==> src/rtl/saph_fpi_latfix.sv <==
// saph_fpi_latfix: fixed-latency responder over a variable-latency, in-order FPU core
module saph_fpi_latfix #(
   parameter int                    LATENCY   = 4,
   parameter int                    WIDTH     = 32,
   parameter int                    MODE_W    = 4,
   parameter logic [2**MODE_W-1:0]  HAS_MODES = '1,
   parameter int                    DEPTH     = 4
) (
   input  logic                 clk,
   input  logic                 rst,
   input  logic                 d_trig,
   input  logic [WIDTH-1:0]     d_lhs,
   input  logic [WIDTH-1:0]     d_rhs,
   input  logic [MODE_W-1:0]    d_mode,
   output logic                 d_ready,
   output logic [WIDTH-1:0]     q_res,
   output logic [2**MODE_W-1:0] has_modes,
   output logic                 c_valid,
   input  logic                 c_ready,
   output logic [WIDTH-1:0]     c_lhs,
   output logic [WIDTH-1:0]     c_rhs,
   output logic [MODE_W-1:0]    c_mode,
   input  logic                 c_res_vld,
   input  logic [WIDTH-1:0]     c_res,
   output logic                 err_late,
   output logic                 err_ovf
);
   localparam int PW = $clog2(DEPTH) + 1;
   localparam int IW = DEPTH > 1 ? $clog2(DEPTH) : 1;
   localparam int CW = $clog2(DEPTH + 1);
   localparam logic [PW-1:0] FULL_X = PW'(DEPTH);
   localparam logic [PW-1:0] IMASK = PW'(DEPTH - 1);
   logic [LATENCY-2:0] dl_q;
   logic [WIDTH-1:0]   mem_q [DEPTH];
   logic [PW-1:0]      wp_q, rp_q;
   logic [CW-1:0]      infl_q;
   logic [WIDTH-1:0]   q_res_q;
   logic               err_late_q, err_ovf_q;
   logic               acc, due, empty, full, pop, bypass, push;
   logic [IW-1:0]      widx, ridx;
   assign d_ready   = !rst && c_ready && (infl_q < CW'(DEPTH));
   assign acc       = d_trig && d_ready;
   assign c_valid   = acc;
   assign c_lhs     = d_lhs;
   assign c_rhs     = d_rhs;
   assign c_mode    = d_mode;
   assign has_modes = HAS_MODES;
   assign due       = dl_q[LATENCY-2];
   assign empty     = wp_q == rp_q;
   assign full      = (wp_q ^ rp_q) == FULL_X;
   assign pop       = due && !empty;
   assign bypass    = due && empty && c_res_vld;
   assign push      = c_res_vld && !bypass && (!full || pop);
   assign widx      = IW'(wp_q & IMASK);
   assign ridx      = IW'(rp_q & IMASK);
   assign q_res     = q_res_q;
   assign err_late  = err_late_q;
   assign err_ovf   = err_ovf_q;
   // result storage; contents are only meaningful between write and read pointers
   always_ff @(posedge clk) begin
      if (push) mem_q[widx] <= c_res;
   end
   // delay line, FIFO pointers, outstanding count, delivery register and sticky errors
   always_ff @(posedge clk) begin
      if (rst) begin
         dl_q       <= '0;
         wp_q       <= '0;
         rp_q       <= '0;
         infl_q     <= '0;
         q_res_q    <= '0;
         err_late_q <= 1'b0;
         err_ovf_q  <= 1'b0;
      end else begin
         dl_q   <= (LATENCY-1)'({dl_q, acc});
         infl_q <= infl_q + CW'(acc) - CW'(due);
         if (push) wp_q <= wp_q + 1'b1;
         if (pop) rp_q <= rp_q + 1'b1;
         if (due) q_res_q <= pop ? mem_q[ridx] : bypass ? c_res : '0;
         if (due && empty && !c_res_vld) err_late_q <= 1'b1;
         if (c_res_vld && full && !pop) err_ovf_q <= 1'b1;
      end
   end
endmodule

==> config.mk <==
export PLATFORM = asap7
export DESIGN_NAME = saph_fpi_latfix
export DESIGN_NICKNAME = d
export VERILOG_FILES = /design/src/rtl/saph_fpi_latfix.sv
export SDC_FILE = /design/constraint.sdc
export NUM_CORES = 1
export LEC_CHECK = 0
export BUFFER_PORTS_ARGS = -buffer_cell BUFx2_ASAP7_75t_R
export CELL_PAD_IN_SITES_DETAIL_PLACEMENT = 2
export CELL_PAD_IN_SITES_GLOBAL_PLACEMENT = 2
export CORE_MARGIN = 1
export CORE_UTILIZATION = 37
export CORNER = TC
export DETAILED_ROUTE_END_ITERATION = 12
export GPL_TIMING_DRIVEN = 1
export PLACE_DENSITY_LB_ADDON = 0.05
export RECOVER_POWER = 50
export SYNTH_ARGS = -nofsm -noshare
export SYNTH_HDL_FRONTEND = slang
export SYNTH_SLANG_ARGS = --single-unit
==> constraint.sdc <==
# times in ps, capacitances in fF
create_clock -name clk -period 830 [get_ports clk]
set_input_delay 83 -clock clk [delete_from_list [all_inputs] [get_ports clk]]
set_output_delay 83 -clock clk [all_outputs]
set_load 5 [all_outputs]
Word level (Yosys, flattened, before mapping)
Memory sizes are Yosys's and may differ from the RTL's. A register that Yosys moved wholly into a read port is not among the register bits.
Index checks and enable logic that the tools add are counted.
{"block": "word_totals", "input_bits": 105, "regBits": 46, "memories": 1, "ramBits": 128}
{"memory": "mem_q", "words": 4, "word_bits": 32, "rd": 1, "rd_ports_with_merged_regs": 1, "wr": 1, "line_no": "34", "rtl": "logic [WIDTH-1:0] mem_q [DEPTH];"}
{"block": "classes", "order_cmp": 1, "bitwise_logic": 1, "eq_ne": 2, "n_addsub": 4, "reduce_logical": 18, "mux": 6}
{"op": "$mux 32", "n": 2}
{"op": "$logic_and 1x1->1", "n": 11}
{"op": "$add 3x1->3 const B", "n": 2}
{"op": "$logic_not 1->1", "n": 6}
{"op": "$mux 2", "n": 2}
{"op": "$add 3x1->3", "n": 1}
{"op": "$eq 3x3->1", "n": 1}
{"op": "$eq 3x3->1 const B", "n": 1}
{"op": "$lt 3x3->1 const B", "n": 1}
{"op": "$sub 3x1->3", "n": 1}
{"op": "$xor 3x3->3", "n": 1}
{"op": "$mux 1", "n": 2}
{"op": "$logic_or 1x1->1", "n": 1}

Depth between registers and ports, before layout
Gate-level depths: netlist of the first run.
{"block": "logic_depth", "depth_word": 8, "mapped_depth": 9, "depth_no_buf": 7}

Worst setup path before layout of the first run
OpenSTA, ideal clock, no wires.
{"block": "synth_path", "path_kind": "input port to flip-flop", "from": "in rst", "to": "reg infl_q[2]", "stages": 9, "slack_ps": 484.5, "arrival_time_ps": 328.3, "required_ps": 812.8, "setup_time_ps": 17.2, "path_cell_list": "BUFx2 -> INVx1 -> AND4x1 -> BUFx2 -> AND2x2 -> FAx1 -> XNOR2x2 -> XNOR2x2 -> AND2x2"}
{"block": "synth_between", "elab_chain_len": 6}
{"item": "start: declaration", "line_no": "10", "rtl": "input logic rst,"}
{"item": "$logic_not 1->1", "line_no": "41", "rtl": "assign d_ready = !rst && c_ready && (infl_q < CW'(DEPTH));"}
{"item": "$logic_and 1x1->1 (2 in series)", "line_no": "41"}
{"item": "$logic_and 1x1->1", "line_no": "42", "rtl": "assign acc = d_trig && d_ready;"}
{"item": "named net c_valid", "line_no": "18", "rtl": "output logic c_valid,"}
{"item": "$add 3x1->3", "line_no": "75", "rtl": "infl_q <= infl_q + CW'(acc) - CW'(due);"}
{"item": "$sub 3x1->3", "line_no": "75"}
{"item": "end signal: assignment", "line_no": "75"}
{"item": "end: declaration", "line_no": "36", "rtl": "logic [CW-1:0] infl_q;"}
The timed path passes the listed nets, and every way through them passes these cells.
A chain may end at the register's enable or synchronous reset.

Worst setup path after layout of the first run
{"block": "layout_path", "from": "reg wp_q[0]", "to": "mem mem_q[3][14]"}
{"block": "layout_between", "elab_chain_len": 8, "elab_cells_between_ends": 14, "cone_classes": "eq/ne: 2; mux: 2; bitwise: 1; reduce/logical: 9"}
{"item": "start: declaration", "line_no": "35", "rtl": "logic [PW-1:0] wp_q, rp_q;"}
{"item": "start signal: assignment", "line_no": "76", "rtl": "if (push) wp_q <= wp_q + 1'b1;"}
{"item": "$eq 3x3->1", "line_no": "49", "rtl": "assign empty = wp_q == rp_q;"}
{"item": "$logic_and 1x1->1 (2 in series)", "line_no": "52", "rtl": "assign bypass = due && empty && c_res_vld;"}
{"item": "$logic_not 1->1", "line_no": "53", "rtl": "assign push = c_res_vld && !bypass && (!full || pop);"}
{"item": "$logic_and 1x1->1 (2 in series)", "line_no": "53"}
{"item": "$mux 1", "line_no": "61", "rtl": "if (push) mem_q[widx] <= c_res;"}
{"item": "$mux 1 (implied by the code)", "line_no": "61"}
{"item": "end: declaration", "line_no": "34"}
Parallel ways exist; a longest one is shown, timed or not.

==> results by group, run 1 <==
Power
  • VDD IR-drop max: 1890 uV
  • Switching pwr: 210 uW
  • Leakage: 130 nW
  • Clock power frac: 0.324
  • Int Pwr: 588 uW
  • Total power: 798 uW
  • Gate power share: 0.211
  • Pwr per Cell Area: 5780 nW/um2
  • Flop pwr share: 0.464
  • Switch share: 0.264

Timing
  • Final Max Slew Viols: 123
  • Worst relative slew slack: -0.356
  • Worst setup margin: 312 ps
  • Setup TNS Final: 0 ps
  • Worst slew pin tran: 434 ps
  • Skew final: 6.57 ps
  • Fin. Hold Viols: 0
  • Smallest hold slack: 13.7 ps
  • Max Clock Freq: 1.93 GHz
  • # setup viols final: 0
  • Period Utilization, post-route: 0.624
  • Min cycle time layout: 518 ps
  • RSZ-0062 raised after global routing: no

Die
  • # IOs: 225
  • Core Rows: 70
  • Die X: 21.0 um
  • Core area: 358 um2
  • Die ar.: 442 um2
  • Starting Density: 0.374
  • Die Height: 21.0 um

Routing
  • M4 routed WL: 175 um
  • Vias per Instance: 7.78
  • DRC errors left: 0
  • M3 wire len: 1570 um
  • Final ANT Viol Nets: 0
  • WL M2: 1450 um
  • Final wirelength: 3310 um
  • Drt first pass iters: 4
  • Wire per inst: 2.71 um
  • Initial DRC count: 261
  • Vias: 9,510

Setup path
  • Startpoint types: flop
  • Worst Setup SP: wp_q[0]
  • WP data required: 901 ps
  • Crit path kind: flop to flop
  • Crit-path max FO: 122
  • Worst r2r src: wp_q[0]
  • Critical Path AT: 589 ps
  • Worst Setup End Kind: flop

Clocking
  • CTS Buf Count: 17
  • TritonCTS clock tree: built
  • Num Clock Sinks: 176
  • Clock slew at reported path FFs: 19 ps
  • Clock latency on the worst-skew pair: 88 ps
  • Clk root buf: BUFx4
  • Post-CTS Setup Inserts: 0
  • Bufs on Longest Clock Path: 2
  • # hold bufs at CTS: 0
  • Post-CTS resize count: 0
  • H-Tree Depth: 4

Status
  • Status: complete, but fails checks
  • Violated checks: max-slew violations

Place
  • Gp weighted congestion: 0.524
  • Port bufs: 72
  • DP Wirelength: 1870 um
  • Dpl cells: 1,190
  • Placed cell areas: 132 um2
  • Place WS: 397 ps

Logic synthesis
  • Number of synthesized register bits: 176
  • Post-Synthesis Cells: 1,128
  • Mean post-synth cell area: 0.119 um2
  • Netlist cell types: 27
  • Synthesized area: 134 um2
  • Seq/Total Area, Yosys: 0.383
  • Number of synthesis warnings: 1

Layout
  • Seq. cell area: 51.4 um2
  • Fillcell total: 2,221
  • Area of the multi-input gates: 61.4 um2
  • Final Instance Area: 138 um2
  • Post-Layout Cell Count: 1,222
  • N_diodes: 0
  • Nets: 1,175
  • Area Growth Syn to Fin: 3.16%
  • Fin util: 0.386
  • Layout cell share with drive strength beyond 1: 0.425

Global routing
  • Gr ovfl total: 0
  • Largest net degree at the start of global routing: 123
  • Overall Global Routing Usage: 0.0917
  • First-pass GRT wire length: 4980 um
  • Number of global-route vias before repair: 9,038

Worst hold path
  • Hold WC Path Type: input pin to flop
  • Hold Path Origin: d_trig

Run
  • Maxcap violations: 0
layer usage:
metal | part of all wire | GRT usage
M2 | 0.44 | 0.214
M3 | 0.47 | 0.185
M4 | 0.053 | 0.0211
M5 | 0.029 | 0.0232
M6 | 0.0036 | 0.00475
M7 | 0 | 0
critical path, cell delays in order (launching register included):
cell      delay, ps
DFFHQNx1         72
XNOR2x2          48
NAND2x1          58
BUFx2           208
OA211x2          73
AO21x2           20
worst paths after layout:
path                       end  slack [ps]  cells past startpoint
hold / removal         dl_q[0]          14                      2
hold reg to reg        dl_q[2]          47                      1
setup reg to reg  mem_q[3][14]         312                      5
setup / recovery  mem_q[3][14]         312                      5
cell usage after synthesis, drive strengths merged:
library cell  number  area share
XNOR2              7      0.0085
AOI21              2      0.0017
FA                 1      0.0015
NOR2               5      0.0033
OAI21              6      0.0052
OA211            230        0.20
AND2              36       0.024
OA21              33       0.025
NOR3               1      0.0012
OR3                4      0.0026
AND4               2      0.0015
INV              169       0.055
NAND2             99       0.065
TIEHI              1     0.00033
BUF              181        0.10
NAND3              1      0.0012
AND3               8      0.0052
XOR2               2      0.0024
OR2                1     0.00065
AO22               1     0.00098
DFFHQN           176        0.38
AO21             162        0.11
cells in the final DEF, fill, tap and decap left out, types with 4 or more instances in the layout:
master    synthesis  routed
NAND2x1          98      99
AND2x2           36      36
OAI21x1           6       6
NOR2x1            5       5
OR3x1             4       4
BUFx3            14      10
OA21x2           33      33
TIEHIx1           1      16
AO21x2           30      30
XNOR2x2           6       6
INVx3             0       5
BUFx10            0      17
BUFx2           163      77
AO21x1          132     132
DFFHQNx1        176     174
OA211x2         230     230
BUFx24            0       5
AND3x1            8       8
INVx1           169     169
cells by family (layout without fill, tap and decap cells):
family | Yosys count | after routing | share of synthesized area
AOI/OAI and AO/OA | 434 | 434 | 0.342
buffers and inverters | 350 | 289 | 0.157
DFF | 176 | 176 | 0.383
and+or+nand+nor | 157 | 157 | 0.104
xor gates and xnor gates | 9 | 9 | 0.0109
adders and majority gates | 1 | 1 | 0.00152
other | 1 | 16 | 0.000327
power by group through the flow:
stage               Clock, mW  Combinational (mW)  Sequential (mW)
floorplan                   0               0.167            0.378
global placement            0               0.169            0.380
detailed placement          0               0.170            0.380
CTS                     0.263               0.171            0.371
global route            0.269               0.180            0.373
finish                  0.259               0.169            0.371
area by class of cell:
class                      count  share of cell area
clock inverter                 7             0.00412
inverter                     169              0.0535
multi-input combinational    601               0.445
clock buffer                  25              0.0434
timing repair buffer          88              0.0480
sequential                   176               0.372
tie                           16             0.00506
tap                          140              0.0295
state kept, by name, summed over array words and instances (netlist names), named ones only:
register / flops
dl_q: 3
rp_q: 3
infl_q: 3
q_res: 32
err_late: 1
err_ovf: 1
mem_q: 128
wp_q: 3
Power figures use the tool's default switching activity.
==> run 2, diff against run 1 <==
--- a/config.mk
+++ b/config.mk
@@ -9,7 +9,7 @@
 export CELL_PAD_IN_SITES_DETAIL_PLACEMENT = 2
 export CELL_PAD_IN_SITES_GLOBAL_PLACEMENT = 2
 export CORE_MARGIN = 1
-export CORE_UTILIZATION = 37
+export CORE_UTILIZATION = 31
 export CORNER = TC
 export DETAILED_ROUTE_END_ITERATION = 12
 export GPL_TIMING_DRIVEN = 1
==> constraint.sdc (replaced) <==
# times in ps, capacitances in fF
create_clock -name clk -period 470 [get_ports clk]
set_input_delay 47 -clock clk [delete_from_list [all_inputs] [get_ports clk]]
set_output_delay 47 -clock clk [all_outputs]
set_load 5 [all_outputs]
==> results by group, run 2 (synthesis results as in run 1) <==
Status
  • Status: finished, final reports clean

Routing
  • Wire per inst: 2.91 um
  • Drt first pass iters: 3
  • Initial DRC count: 165
  • Vias per Instance: 7.61
  • DRC errors left: 0
  • M3 wire len: 1690 um
  • WL M2: 1550 um
  • Final wirelength: 3630 um
  • M4 routed WL: 213 um
  • Vias: 9,495
  • Final ANT Viol Nets: 0

Clocking
  • TritonCTS clock tree: built
  • Clock latency on the worst-skew pair: 91 ps
  • CTS Buf Count: 17
  • Clk root buf: BUFx4
  • Post-CTS resize count: 0
  • Post-CTS Setup Inserts: 0
  • Clock slew at reported path FFs: 17 ps
  • H-Tree Depth: 4
  • Bufs on Longest Clock Path: 2
  • # hold bufs at CTS: 7
  • Num Clock Sinks: 176

Layout
  • Area Growth Syn to Fin: 3.26%
  • Most frequent cells in the layout: OA211x2, DFFHQNx1, INVx1
  • Nets: 1,189
  • Largest Register: mem_q
  • Fillcell total: 2,376
  • Layout cell share with drive strength beyond 1: 0.433
  • N_diodes: 0
  • Max reg flops: 128
  • Commonest non-fill, non-tap cell in the layout: OA211x2

Setup path
  • Startpoint types: flop
  • Worst Setup End Kind: flop
  • Crit path kind: flop to flop
  • Crit-path max FO: 135
  • WP data required: 554 ps
  • Critical Path AT: 444 ps

Timing
  • Period Utilization, post-route: 0.766
  • Skew final: 6.05 ps
  • Final Max Slew Viols: 0
  • Min cycle time layout: 360 ps
  • Worst setup margin: 110 ps
  • Max Clock Freq: 2.78 GHz
  • Worst relative slew slack: 0.156
  • Smallest hold slack: 10.5 ps
  • RSZ-0062 raised after global routing: no
  • Setup TNS Final: 0 ps
  • Fin. Hold Viols: 0
  • # setup viols final: 0
  • Worst slew pin tran: 270 ps

Place
  • Gp weighted congestion: 0.520
  • DP Wirelength: 2100 um
  • Place WS: 118 ps
  • Port bufs: 72

Global routing
  • Gr ovfl total: 0
  • Number of global-route vias before repair: 9,057
  • Largest net degree at the start of global routing: 136
  • Overall Global Routing Usage: 0.0860
  • First-pass GRT wire length: 5320 um

Die
  • Core area: 426 um2
  • Core Rows: 76
  • Die X: 22.8 um
  • Die ar.: 519 um2
  • # IOs: 225
  • Starting Density: 0.315
  • Die Height: 22.8 um

Power
  • Leakage: 129 nW
  • VDD IR-drop max: 2320 uV
  • Pwr per Cell Area: 9530 nW/um2

Run
  • Maxcap violations: 0

Worst hold path
  • Hold WC Path Type: input pin to flop
run 2: cell count changes in the layout (fill, tap and decap cells not counted), sizes merged:
cell,delta
INV,-7
BUF,+21
run 2: final cells by class:
type	instances	area (um2)	area share
clock buffers	32	4.81	0.0348
inverters	169	7.39	0.0534
multi-input cells	601	61.5	0.445
flip-flops and latches	176	51.4	0.371
well taps	152	4.43	0.0320
tie cells	16	0.700	0.00506
repair buffers	102	8.11	0.0586
run 2: worst paths after layout:
kind	start	end	slack [ps]	cells past startpoint
setup / recovery	wp_q[0]	mem_q[3][11]	110	5
hold / removal	c_ready	dl_q[0]	11	4
hold reg to reg	dl_q[1]	dl_q[2]	45	1
setup reg to reg	wp_q[0]	mem_q[3][11]	110	5
run 2: report_power, final:
part	internal, mW	switching (mW)
clock	0.197	0.163
sequential	0.611	0.0444
combinational	0.153	0.149
total	0.961	0.357
run 2: through the flow:
step / utilization / instances / power [mW] / cell area (um2)
after CTS: 0.325 / 1248 / 1.33 / 138
final: 0.325 / 1248 / 1.32 / 138
after global placement: 0.313 / 1209 / 0.974 / 133
after detailed placement: 0.313 / 1209 / 0.976 / 133
after floorplan: - / 1143 / 0.961 / 135
after global routing: 0.325 / 1248 / 1.36 / 138
run 2: routing by layer:
metal,vias up,part of all wire,GRT usage
M7,-,0,0
M6,0,0.0061,0.00522
M4,160,0.059,0.0312
M5,36,0.042,0.0281
M1,3617,-,-
M3,289,0.46,0.167
M2,5393,0.43,0.191
run 2: critical path, stage by stage (launching register included):
cell      delay (ps)
DFFHQNx1          69
XNOR2x2           44
NAND2x2           13
BUFx10            40
OA211x2           80
AO21x2            27
